## src/rtl/mult_bus_scheduler.sv

```systemverilog
// mult_bus_scheduler
//   Shares one 8-bit bus-based multiplier among N_REQ requesters. A round-robin
//   arbiter grants one request at a time. The block then drives the start strobe
//   and both operands onto the shared databus, and collects the two result bytes
//   the multiplier returns. It answers the granted requester with a 16-bit
//   product and a one-cycle ack. A WAIT that runs too long is aborted with err=1.
//
// Ports
//   clk, rst         : clock (rising edge), synchronous active-high reset
//   req              : per-requester request level, held until ack
//   opnd_a, opnd_b   : packed operands, requester i at [8i+7:8i]
//   ack              : one-hot, one-cycle acknowledge to the granted requester
//   result, err      : product and timeout flag, valid in the ack cycle
//   busy             : high whenever a transaction is in flight
//   start            : multiplier start strobe (coincident with operand A)
//   bus_out, bus_oe  : byte and drive enable for the shared databus
//   bus_in           : resolved databus value
//   lsb_out, msb_out : multiplier is presenting the result LSB / MSB
//   done             : multiplier finished
module mult_bus_scheduler #(
  parameter int unsigned N_REQ   = 4,
  parameter int unsigned TIMEOUT = 64
) (
  input  logic                 clk,
  input  logic                 rst,
  input  logic [N_REQ-1:0]     req,
  input  logic [8*N_REQ-1:0]   opnd_a,
  input  logic [8*N_REQ-1:0]   opnd_b,
  output logic [N_REQ-1:0]     ack,
  output logic [15:0]          result,
  output logic                 err,
  output logic                 busy,
  output logic                 start,
  output logic [7:0]           bus_out,
  output logic                 bus_oe,
  input  logic [7:0]           bus_in,
  input  logic                 lsb_out,
  input  logic                 msb_out,
  input  logic                 done
);

  localparam int unsigned IW = (N_REQ > 1) ? $clog2(N_REQ) : 1;
  localparam int unsigned CW = $clog2(TIMEOUT);

  localparam logic [2:0] StIdle  = 3'd0;
  localparam logic [2:0] StSendA = 3'd1;
  localparam logic [2:0] StSendB = 3'd2;
  localparam logic [2:0] StWait  = 3'd3;
  localparam logic [2:0] StResp  = 3'd4;

  logic [2:0]       r_state;
  logic [IW-1:0]    r_ptr;
  logic [IW-1:0]    r_grant;
  logic [7:0]       r_opnd_b;
  logic [CW-1:0]    r_cnt;
  logic [N_REQ-1:0] r_ack;
  logic [15:0]      r_result;
  logic             r_err;
  logic             r_busy;
  logic             r_start;
  logic [7:0]       r_bus_out;
  logic             r_bus_oe;

  int               w_idx;
  logic [IW-1:0]    w_cand;
  logic             w_found;
  logic [IW-1:0]    w_pick;
  logic [7:0]       w_sel_a;
  logic [7:0]       w_sel_b;
  logic [N_REQ-1:0] w_grant_oh;
  logic [IW-1:0]    w_ptr_next;
  logic             w_cnt_last;

  // Round-robin pick: first set request at or after the pointer, wrapping.
  always_comb begin
    w_idx   = 0;
    w_cand  = '0;
    w_found = 1'b0;
    w_pick  = '0;
    for (int k = 0; k < int'(N_REQ); k++) begin
      w_idx  = (int'(r_ptr) + k) % int'(N_REQ);
      w_cand = IW'(w_idx);
      if (!w_found && req[w_cand]) begin
        w_found = 1'b1;
        w_pick  = w_cand;
      end
    end
    w_sel_a = opnd_a[{w_pick, 3'b000} +: 8];
    w_sel_b = opnd_b[{w_pick, 3'b000} +: 8];
  end

  always_comb begin
    w_grant_oh          = '0;
    w_grant_oh[r_grant] = 1'b1;
    w_ptr_next          = (r_grant == IW'(N_REQ - 1)) ? '0 : r_grant + 1'b1;
    w_cnt_last          = (r_cnt == CW'(TIMEOUT - 1));
  end

  always_ff @(posedge clk) begin
    if (rst) begin
      r_state   <= StIdle;
      r_ptr     <= '0;
      r_grant   <= '0;
      r_opnd_b  <= '0;
      r_cnt     <= '0;
      r_ack     <= '0;
      r_result  <= '0;
      r_err     <= 1'b0;
      r_busy    <= 1'b0;
      r_start   <= 1'b0;
      r_bus_out <= '0;
      r_bus_oe  <= 1'b0;
    end else begin
      // ack is a single-cycle pulse unless re-armed below
      r_ack <= '0;
      case (r_state)
        StIdle: begin
          if (w_found) begin
            r_grant   <= w_pick;
            r_opnd_b  <= w_sel_b;
            r_result  <= '0;
            r_err     <= 1'b0;
            r_busy    <= 1'b1;
            r_start   <= 1'b1;
            r_bus_oe  <= 1'b1;
            r_bus_out <= w_sel_a;
            r_state   <= StSendA;
          end
        end
        StSendA: begin
          r_start   <= 1'b0;
          r_bus_out <= r_opnd_b;
          r_state   <= StSendB;
        end
        StSendB: begin
          r_bus_oe  <= 1'b0;
          r_bus_out <= '0;
          r_cnt     <= '0;
          r_state   <= StWait;
        end
        StWait: begin
          if (lsb_out) r_result[7:0]  <= bus_in;
          if (msb_out) r_result[15:8] <= bus_in;
          if (done) begin
            r_err   <= 1'b0;
            r_ack   <= w_grant_oh;
            r_state <= StResp;
          end else if (w_cnt_last) begin
            // Abort: a partially captured product is discarded
            r_err    <= 1'b1;
            r_result <= '0;
            r_ack    <= w_grant_oh;
            r_state  <= StResp;
          end else begin
            r_cnt <= r_cnt + 1'b1;
          end
        end
        StResp: begin
          r_ptr   <= w_ptr_next;
          r_busy  <= 1'b0;
          r_cnt   <= '0;
          r_state <= StIdle;
        end
        default: begin
          r_busy   <= 1'b0;
          r_start  <= 1'b0;
          r_bus_oe <= 1'b0;
          r_state  <= StIdle;
        end
      endcase
    end
  end

  assign ack     = r_ack;
  assign result  = r_result;
  assign err     = r_err;
  assign busy    = r_busy;
  assign start   = r_start;
  assign bus_out = r_bus_out;
  assign bus_oe  = r_bus_oe;

endmodule

```

## config.mk

```make
export PLATFORM = asap7
export DESIGN_NAME = mult_bus_scheduler
export DESIGN_NICKNAME = d
export VERILOG_FILES = /design/src/rtl/mult_bus_scheduler.sv
export SDC_FILE = /design/constraint.sdc
export NUM_CORES = 1
export LEC_CHECK = 0
export BUFFER_PORTS_ARGS = -buffer_cell BUFx2_ASAP7_75t_R
export CAP_MARGIN = 15
export CORE_MARGIN = 2
export CORE_UTILIZATION = 52
export CORNER = TC
export CTS_BUF_LIST = BUFx4_ASAP7_75t_R BUFx8_ASAP7_75t_R BUFx16f_ASAP7_75t_R
export DETAILED_ROUTE_END_ITERATION = 12
export PLACE_DENSITY = 0.85
export SETUP_SLACK_MARGIN = 2.0
export SYNTH_ARGS = -nofsm -noshare
export SYNTH_HDL_FRONTEND = slang
export SYNTH_SLANG_ARGS = --single-unit
export TNS_END_PERCENT = 10
```

## constraint.sdc

```tcl
# times in ps, capacitances in fF
create_clock -name clk -period 319 [get_ports clk]
set_input_delay 63.8 -clock clk [delete_from_list [all_inputs] [get_ports clk]]
set_output_delay 63.8 -clock clk [all_outputs]
set_load 3 [all_outputs]
```

# Yosys cells after proc, flatten, opt, wreduce, memory -nomap -nowiden
# Cells that the tools add are included.
# classes
add_sub_neg,5
magnitude_cmp,6
eq_ne,10
n_shift,2
mux,44
n_bitwise,4
reduce_logical,25
# op_table
operator,count
32-bit by 6-bit variable part select with 8-bit output,2
16-bit 2-to-1 mux,3
16-bit case mux with 2 select lines,1
8-bit 2-to-1 mux,3
8-bit case mux with 3 select lines,1
2-bit by 3-bit less-than comparator with 1-bit output (second input constant),5
2-bit AND reduction,7
1-bit 2-to-1 mux,13
6-bit 2-to-1 mux,2
3-bit case mux with 4 select lines,1
6-bit case mux with 2 select lines,1
2-bit 2-to-1 mux,5
3-bit 2-to-1 mux,3
3-bit OR reduction,3
1-bit binary-select mux with 2-bit select,4
4-bit 2-to-1 mux,2
1-bit case mux with 2 select lines,4
6-bit by 1-bit adder with 6-bit output (second input constant),1
3-bit by 2-bit equality test with 1-bit output (second input constant),2
6-bit equality test (second input constant),1
2-bit inequality test (second input constant),3
3-bit AND reduction,2
2-bit by 1-bit adder with 2-bit output (second input constant),2
2-bit adder (second input constant),2
13 further kinds,23
# totals
reg_bits,53
input_bits,81
output_inout_bits,32
wordCells,108

# Logic depth before layout (Yosys ltp)
# Gate-level depths: netlist of the first run.
# logic_depth
ltp_word,15
depth_mapped,8
depth_no_buf,6

# Least setup slack after synthesis of the first run
# Ideal clock, no wire load.
# synth_path
kind,register -> register
startpoint,register r_state[1]
endpoint,"register r_bus_out[0], in the netlist bus_out[0]"
setup_ps,20.1
arrival_time_ps,257.6
t_required_ps,298.9
setup_slack_ps,41.3
path_stages_with_launch,7
n_path_buf,0
synth_period_minus_slack_ps,277.7
path_cell_list,DFFHQNx1 > INVx1 > NOR2x1 > OAI21x1 > AND3x2 > AO21x1 > OA211x2
# synth_via
elab_chain_cells,3
word_cells_on_any_way,7
cone_classes,eq/ne: 3; mux: 1; reduce/logical: 3
# synth_lines
element,line,rtl
start: declaration,51,logic [2:0] r_state;
start signal: assignment,101,r_state <= StIdle;
start signal: assignment,127,r_state <= StSendA;
start signal: assignment,133,r_state <= StSendB;
"3-bit by 2-bit equality test with 1-bit output, or another cell as far along",116,case (r_state)
3-bit nonzero test (no line) / 2-bit inequality test (equally long branches),-,
2-bit AND reduction (no line),-,
end signal: assignment,126,r_bus_out <= w_sel_a;
end signal: assignment,132,r_bus_out <= r_opnd_b;
end: declaration,61,logic [7:0] r_bus_out;
# Several ways; a longest one is shown, not always the timed one.
# A chain may end at the register's enable or synchronous reset.

# Worst setup path in the final report of the first run
# layout_path
startpoint,register r_ptr[1]
endpoint,register r_opnd_b[7]
# layout_via
elab_chain_cells,13
word_cells_on_any_way,27
cone_classes,add/sub: 3; shift: 1; mux: 16; reduce/logical: 7
# layout_lines
element,line,rtl
start: declaration,52,logic [IW-1:0] r_ptr;
start signal: assignment,159,r_ptr <= w_ptr_next;
branches (longest 13 deep; another with 2-bit by 1-bit adder with 2-bit output),-,
end signal: assignment,120,r_opnd_b <= w_sel_b;
end: declaration,54,logic [7:0] r_opnd_b;
# Parallel ways; which one is timed is not known. The select of a mux whose other input is x is not followed.

==> results of run 1 <==
## worst max path at each step
stage,startpoint,end,slack (ps),depth (start not counted)
after floorplan,r_state[1]$_SDFFE_PP0P_,bus_out[0]$_SDFFE_PP0P_,41,6
after detailed placement,req[0],r_opnd_b[1]$_SDFFE_PP0P_,22,7
after global placement,req[0],r_opnd_b[6]$_SDFFE_PP0P_,26,7
final,r_ptr[1]$_SDFFE_PP0P_,r_opnd_b[7]$_SDFFE_PP0P_,21,6
after CTS,r_ptr[1]$_SDFFE_PP0P_,r_opnd_b[1]$_SDFFE_PP0P_,25,6
after global routing,r_ptr[1]$_SDFFE_PP0P_,r_opnd_b[7]$_SDFFE_PP0P_,17,6
## power groups by stage
stage	clock, mW	combinational, mW	sequential (mW)
6_report	0.125	0.165	0.232
5_1_grt	0.131	0.174	0.233
4_1_cts	0.125	0.166	0.232
3_5_place_dp	0	0.165	0.241
3_3_place_gp	0	0.163	0.241
2_1_floorplan	0	0.126	0.239
## final cells by class
class / instances / area [µm²]
clock buffers: 6 / 0.831
inverters: 46 / 2.03
flip-flops and latches: 53 / 15.5
well taps: 66 / 1.92
repair buffers: 125 / 9.36
fillers: 467 / 26.6
clock inverters: 2 / 0.233
multi-input cells: 252 / 25.9
## logic make-up after synthesis
logic type | Yosys count | synth area share (%)
DFF | 53 | 34.2
and+or+nand+nor | 111 | 22.3
AOI/OAI and AO/OA | 140 | 34.5
buffers and inverters | 66 | 8.67
xor gates and xnor gates | 1 | 0.354
## state kept, by name, indices dropped and copies added, names as in the netlist
name and count:
result 16, bus_out 8, r_opnd_b 8, r_cnt 6, ack 4, r_state 3
r_grant 2, r_ptr 2, bus_oe 1, busy 1, err 1, start 1
## per-stage QoR
stage | hold WS (ps) | util, % | power [mW] | area [µm²] | cells
5_1_grt | 28.9 | 67.7 | 0.538 | 55.7 | 550
6_report | 31.9 | 67.7 | 0.522 | 55.7 | 550
4_1_cts | 31.0 | 67.7 | 0.524 | 55.7 | 550
3_3_place_gp | 57.8 | 66.4 | 0.404 | 54.6 | 542
3_5_place_dp | 59.0 | 66.4 | 0.406 | 54.6 | 542
2_1_floorplan | 55.6 | - | 0.365 | 45.2 | 371
## cells in the mapped netlist (all sizes together)
master / n / area [µm²]
AO32: 2 / 0.233
OR2: 4 / 0.350
AO21: 47 / 4.11
AO22: 15 / 1.97
AOI22: 1 / 0.146
AO222: 7 / 1.22
AOI21: 12 / 1.40
NAND2: 44 / 4.02
OR4: 5 / 0.525
AND3: 13 / 1.17
OA211: 39 / 4.55
OR5: 1 / 0.117
BUF: 20 / 1.90
OAI22: 1 / 0.146
DFFHQN: 53 / 15.5
OAI21: 4 / 0.467
NOR2: 15 / 1.37
AOI221: 1 / 0.204
OA21: 10 / 1.02
OR3: 6 / 0.525
AO221: 1 / 0.146
INV: 46 / 2.03
XOR2: 1 / 0.160
AND2: 23 / 2.01
## layer usage
layer | vias to the layer above | part of all wire, % | wire length [µm]
M1 | 1527 | - | -
M2 | 1924 | 36 | 393
M3 | 271 | 45 | 494
M4 | 81 | 11 | 123
M5 | 0 | 8.6 | 95
M6 | 0 | 0 | 0
M7 | - | 0 | 0
==> flow_summary.toml, run 1 <==
[outcome]
status = "finished clean"

[floorplanning]
row_count = 33
pin_count = 113
core_um2 = 82.3
die_area_um2 = 178
fp.dieW_um = 13.3
die_h_um = 13.3
initial_core_util_pct = 55.0

[drt]
ant_nets = 0
vias = 3803
viasPerCell = 6.91
routedWlPerCell_um = 2.01
drc = 0
wl_mm = 1.11
drtIter0Drc = 93
firstDrtPassIters = 4

[logic_synthesis]
syn_avg_cell_area_um2 = 0.122
synthesis.area_um2 = 45.2
yosysSeqAreaShare_pct = 34.2
yosysWarnings = 1
synth_seq_cells = 53
synthCells = 371
synth_nets = 452
ys_types = 31

[worst_setup_path]
rr_worst_depth = 6
required_ps = 377
path_cells = "AND2x2 > AO21x1 > AO221x1 > BUFx3 > AO22x1 > AO222x2"
critPathBufInv = 1
arrival_ps = 355
regToRegSetupSlack_ps = 21
critical-path-top-delay-family = "compound AO/OA/AOI/OAI gates"
slowest_stage = "DFFHQNx1"
cp_max_fo = 14
r2r-start = "r_ptr[1]$_SDFFE_PP0P_"
startpoint_type = "register"
r2r-end = "r_opnd_b[7]$_SDFFE_PP0P_"
crit_path_end_kind = "register"
critical-path-max-stage-delay_ps = 75
setup.worst_path.class = "reg -> reg"

[placed_design]
post-dp-hpwl_um = 907
place.gp.congestion = 0.571
pre_cts_ws_ps = 21.6
port_buffers = 112

[pwr]
p_int_uw = 357
ir_drop_uv = 3680
power.leakage_nw = 47.9
power_density_mw_per_mm2 = 9380
pwr-share-seq_pct = 44.5
p_clk_share_pct = 23.9
p_sw_uw = 165
comb_power_share_pct = 31.7
p_sw_share_pct = 31.6

[global_route]
overflow = 0
grtUsagem2_pct = 15.8
track_usage_pct = 7.42
grt.m3_usage_pct = 13.8
use_m4_pct = 2.50
grt.busiest_layer = "M2"
grt_pass1_wl_mm = 1.76
grt_max_degree = 19
grt_pass1_vias = 3663

[hold_path]
hold_start = "bus_in[7]"
min_path_cells = 2
min_to = "result[7]$_SDFFE_PP0P_"
hold_class = "in -> reg"

[cells_and_area]
layout_commonest_cell = "BUFx2"
nets = 564
area_growth_syn_to_layout_pct = 23.1
drive_gt1_share_pct = 46.5
layout_common_cells = "BUFx2, DFFHQNx1, AO21x1"
diodes = 0

[clock_tree]
clk_latency_ps = 60
numCtsBuffers = 5
cts_resized = 0
cts_tree = "built"
htree_levels = 2
postCtsSetupBuffers = 0
clk_pin_slew_ps = 32
clock_path_buffers = 2
cts-root-buf = "BUFx4"
ctsHoldBuffers = 0
cts.sinks = 53

[sta]
post-route-min-period_ps = 298
slew_headroom_pct = 67.8
rsz0062_at_grt = "false"
setup_tns_ps = 0
fmax_mhz = 3360
hold_viol_final = 0
slew_violations = 0
setup_slack_ps = 21.3
post-route-period-util_pct = 93.3
setup_violations = 0
finClkSkew_ps = 4.12
tightest_slew_ps = 103

[job]
drv_cap = 0
(Power assumes the default switching activity.)
==> inputs of run 2 (changes only) <==
--- a/config.mk
+++ b/config.mk
@@ -5,14 +5,15 @@
 export SDC_FILE = /design/constraint.sdc
 export NUM_CORES = 1
 export LEC_CHECK = 0
+export ABC_AREA = 1
 export BUFFER_PORTS_ARGS = -buffer_cell BUFx2_ASAP7_75t_R
 export CAP_MARGIN = 15
 export CORE_MARGIN = 2
-export CORE_UTILIZATION = 52
+export CORE_UTILIZATION = 54
 export CORNER = TC
 export CTS_BUF_LIST = BUFx4_ASAP7_75t_R BUFx8_ASAP7_75t_R BUFx16f_ASAP7_75t_R
 export DETAILED_ROUTE_END_ITERATION = 12
-export PLACE_DENSITY = 0.85
+export PLACE_DENSITY = 0.86
 export SETUP_SLACK_MARGIN = 2.0
 export SYNTH_ARGS = -nofsm -noshare
 export SYNTH_HDL_FRONTEND = slang
==> flow_summary.toml, run 2 <==
[outcome]
status = "finished, violations left"
violations = "setup timing"

[clock_tree]
cts.sinks = 53
cts-root-buf = "BUFx4"
clk_pin_slew_ps = 28
cts_tree = "built"
clk_latency_ps = 58
clock_path_buffers = 2
numCtsBuffers = 5
htree_levels = 2

[drt]
drc = 0
firstDrtPassIters = 3
wl_mm = 1.31
vias = 4430
drt-m2-wl_um = 449
routedWlPerCell_um = 1.94
wl_m4_um = 178
viasPerCell = 6.56
top_layer_used = "M5"
ant_nets = 0
dr_wl_m3_um = 626
drtIter0Drc = 89

[global_route]
overflow = 0
grt_max_degree = 24
track_usage_pct = 8.03
grt_pass1_wl_mm = 2.10
grt_pass1_vias = 4332

[logic_synthesis]
synthesis.area_um2 = 54.6
synth_commonest_cells = "INVx1, DFFHQNx1, AOI21x1"
ys_types = 27
synth_most_common_cell = "INVx1"
synth_top_cell_by_area = "DFFHQNx1"
yosysWarnings = 1
synth_top_area_share_pct = 28.3
synthArstFlopShare_pct = 0
synth_seq_cells = 53
syn_avg_cell_area_um2 = 0.118
ys.flop_type = "DFFHQNx1"
yosysSeqAreaShare_pct = 28.3
synth_nets = 545
synthCells = 464
yosys-top-cells-area = "DFFHQNx1, AOI21x1, NAND3x1, OAI21x1, AO21x1"

[placed_design]
dp.cells = 663
post-dp-hpwl_mm = 1.11
place_area_um2 = 67.4
place.gp.congestion = 0.547
port_buffers = 112

[worst_setup_path]
critical-path-max-stage-delay_ps = 77
crit_cells = 11
path_cells = "BUFx6f > XOR2x2 > OAI21x1 > NAND2x2 > OAI21x1 > NAND2x2 > BUFx24 > NAND3x1 > AOI21x1 > OAI21x1 > AOI21x1"
critical-path-top-delay-family = "compound AO/OA/AOI/OAI gates"
slowest_stage = "DFFHQNx2"
critPathBufInv = 2
rr_worst_depth = 11
crit_path_end_kind = "register"
required_ps = 364
cp_common_cell = "OAI21x1"
arrival_ps = 388
startpoint_type = "register"
setup.worst_path.class = "reg -> reg"
cp_max_fo = 23

[cells_and_area]
stdcell_count = 675
area_growth_syn_to_layout_pct = 26.8
regArea_um2 = 15.5
multi_input_comb_area_um2 = 34.8
layout_common_cells = "BUFx2, INVx1, DFFHQNx1"
layout_commonest_cell = "BUFx2"
fill_cells = 490
finalCoreUtilization_pct = 71.2
drive_gt1_share_pct = 36.8
final_area_um2 = 69.2
nets = 683
largest_register_ffs = 16
diodes = 0

[sta]
setup_slack_ps = -23.3
rsz0062_at_grt = "true"
hold_viol_final = 0
fmax_mhz = 2920
tightest_slew_ps = 83.6
post-route-min-period_ps = 342
finClkSkew_ps = 4.24
slew_headroom_pct = 73.9
setup_tns_ps = -371
post-route-period-util_pct = 107
slew_violations = 0
setup_violations = 32

[pwr]
ir_drop_uv = 4200
power.leakage_nw = 61.0
power_density_mw_per_mm2 = 8750

[hold_path]
min_path_cells = 3
hold_class = "in -> reg"

[floorplanning]
die_h_um = 14.1
initial_core_util_pct = 56.2
core_um2 = 97.1
die_area_um2 = 197
pin_count = 113
fp.dieW_um = 14.1
row_count = 36

[job]
drv_cap = 0
run 2: changes by cell type after synthesis, moves of 14 or more:
cell     change
OA21x2      +14
INVx1       +17
AND2x2      -15
OR3x1       +17
AO22x1      -14
AOI21x1     +37
OA211x2     -39
NAND3x1     +24
AND3x1      +17
OAI21x1     +29
NOR2x1      +21
run 2: path summary, 6_finish.rpt:
kind | start | endpoint | slack (ps)
worst max register to register | r_ptr[0]$_SDFFE_PP0P_ | bus_out[2]$_SDFFE_PP0P_ | -23
worst min-delay path | done | err$_SDFFE_PP0P_ | 37
worst min register to register | bus_out[0]$_SDFFE_PP0P_ | bus_out[0]$_SDFFE_PP0P_ | 66
worst max-delay path | r_ptr[0]$_SDFFE_PP0P_ | bus_out[2]$_SDFFE_PP0P_ | -23
run 2: area by class of cell:
class	instances	area share [%]
tap	72	3.04
clock buffer	8	1.18
inverter	65	4.32
multi-input combinational	325	50.3
timing repair buffer	152	18.8
sequential	53	22.4
run 2: cells by family after synthesis:
kind of cell | share of synthesized area, %
flops | 28.3
compound gates | 29.9
simple gates | 31.6
xor+xnor | 0.882
buf+inv | 9.30
run 2: through the flow:
step	hold slack, ps	power (mW)	worst slack [ps]
6_report	37.3	0.605	-23.3
5_1_grt	36.1	0.625	-34.7
4_1_cts	36.6	0.606	-16.8
3_5_place_dp	66.1	0.505	-19.8
3_3_place_gp	66.3	0.501	-15.4
2_1_floorplan	64.1	0.438	-15.2
run 2: repair_timing:
| item | in CTS | in global routing |
|---|---|---|
| cloned | 1 | 0 |
| setup endpoints to repair | 35 | 35 |
| hold buffers | 0 | 0 |
| setup buffers | 3 | 0 |
| pin swaps | 11 | 4 |
| resized for setup | 9 | 2 |
run 2: worst min-delay path, stage by stage:
cell and delay (ps):
BUFx2 16, NOR2x1 12, AO32x1 20
run 2: routing by layer:
layer  up-vias  GRT usage (%)
M3         269           16.1
M7           -              0
M1        1815              -
M4          54           4.13
M2        2292           16.8
M5           0           2.21
M6           0              0
run 2: power by group:
part	switching, mW	leakage (nW)	total [mW]	internal, mW
Clock	0.0586	0.955	0.104	0.0452
Combinational	0.145	48.1	0.262	0.116
Sequential	0.0121	11.9	0.239	0.227
Total	0.216	61.0	0.605	0.389
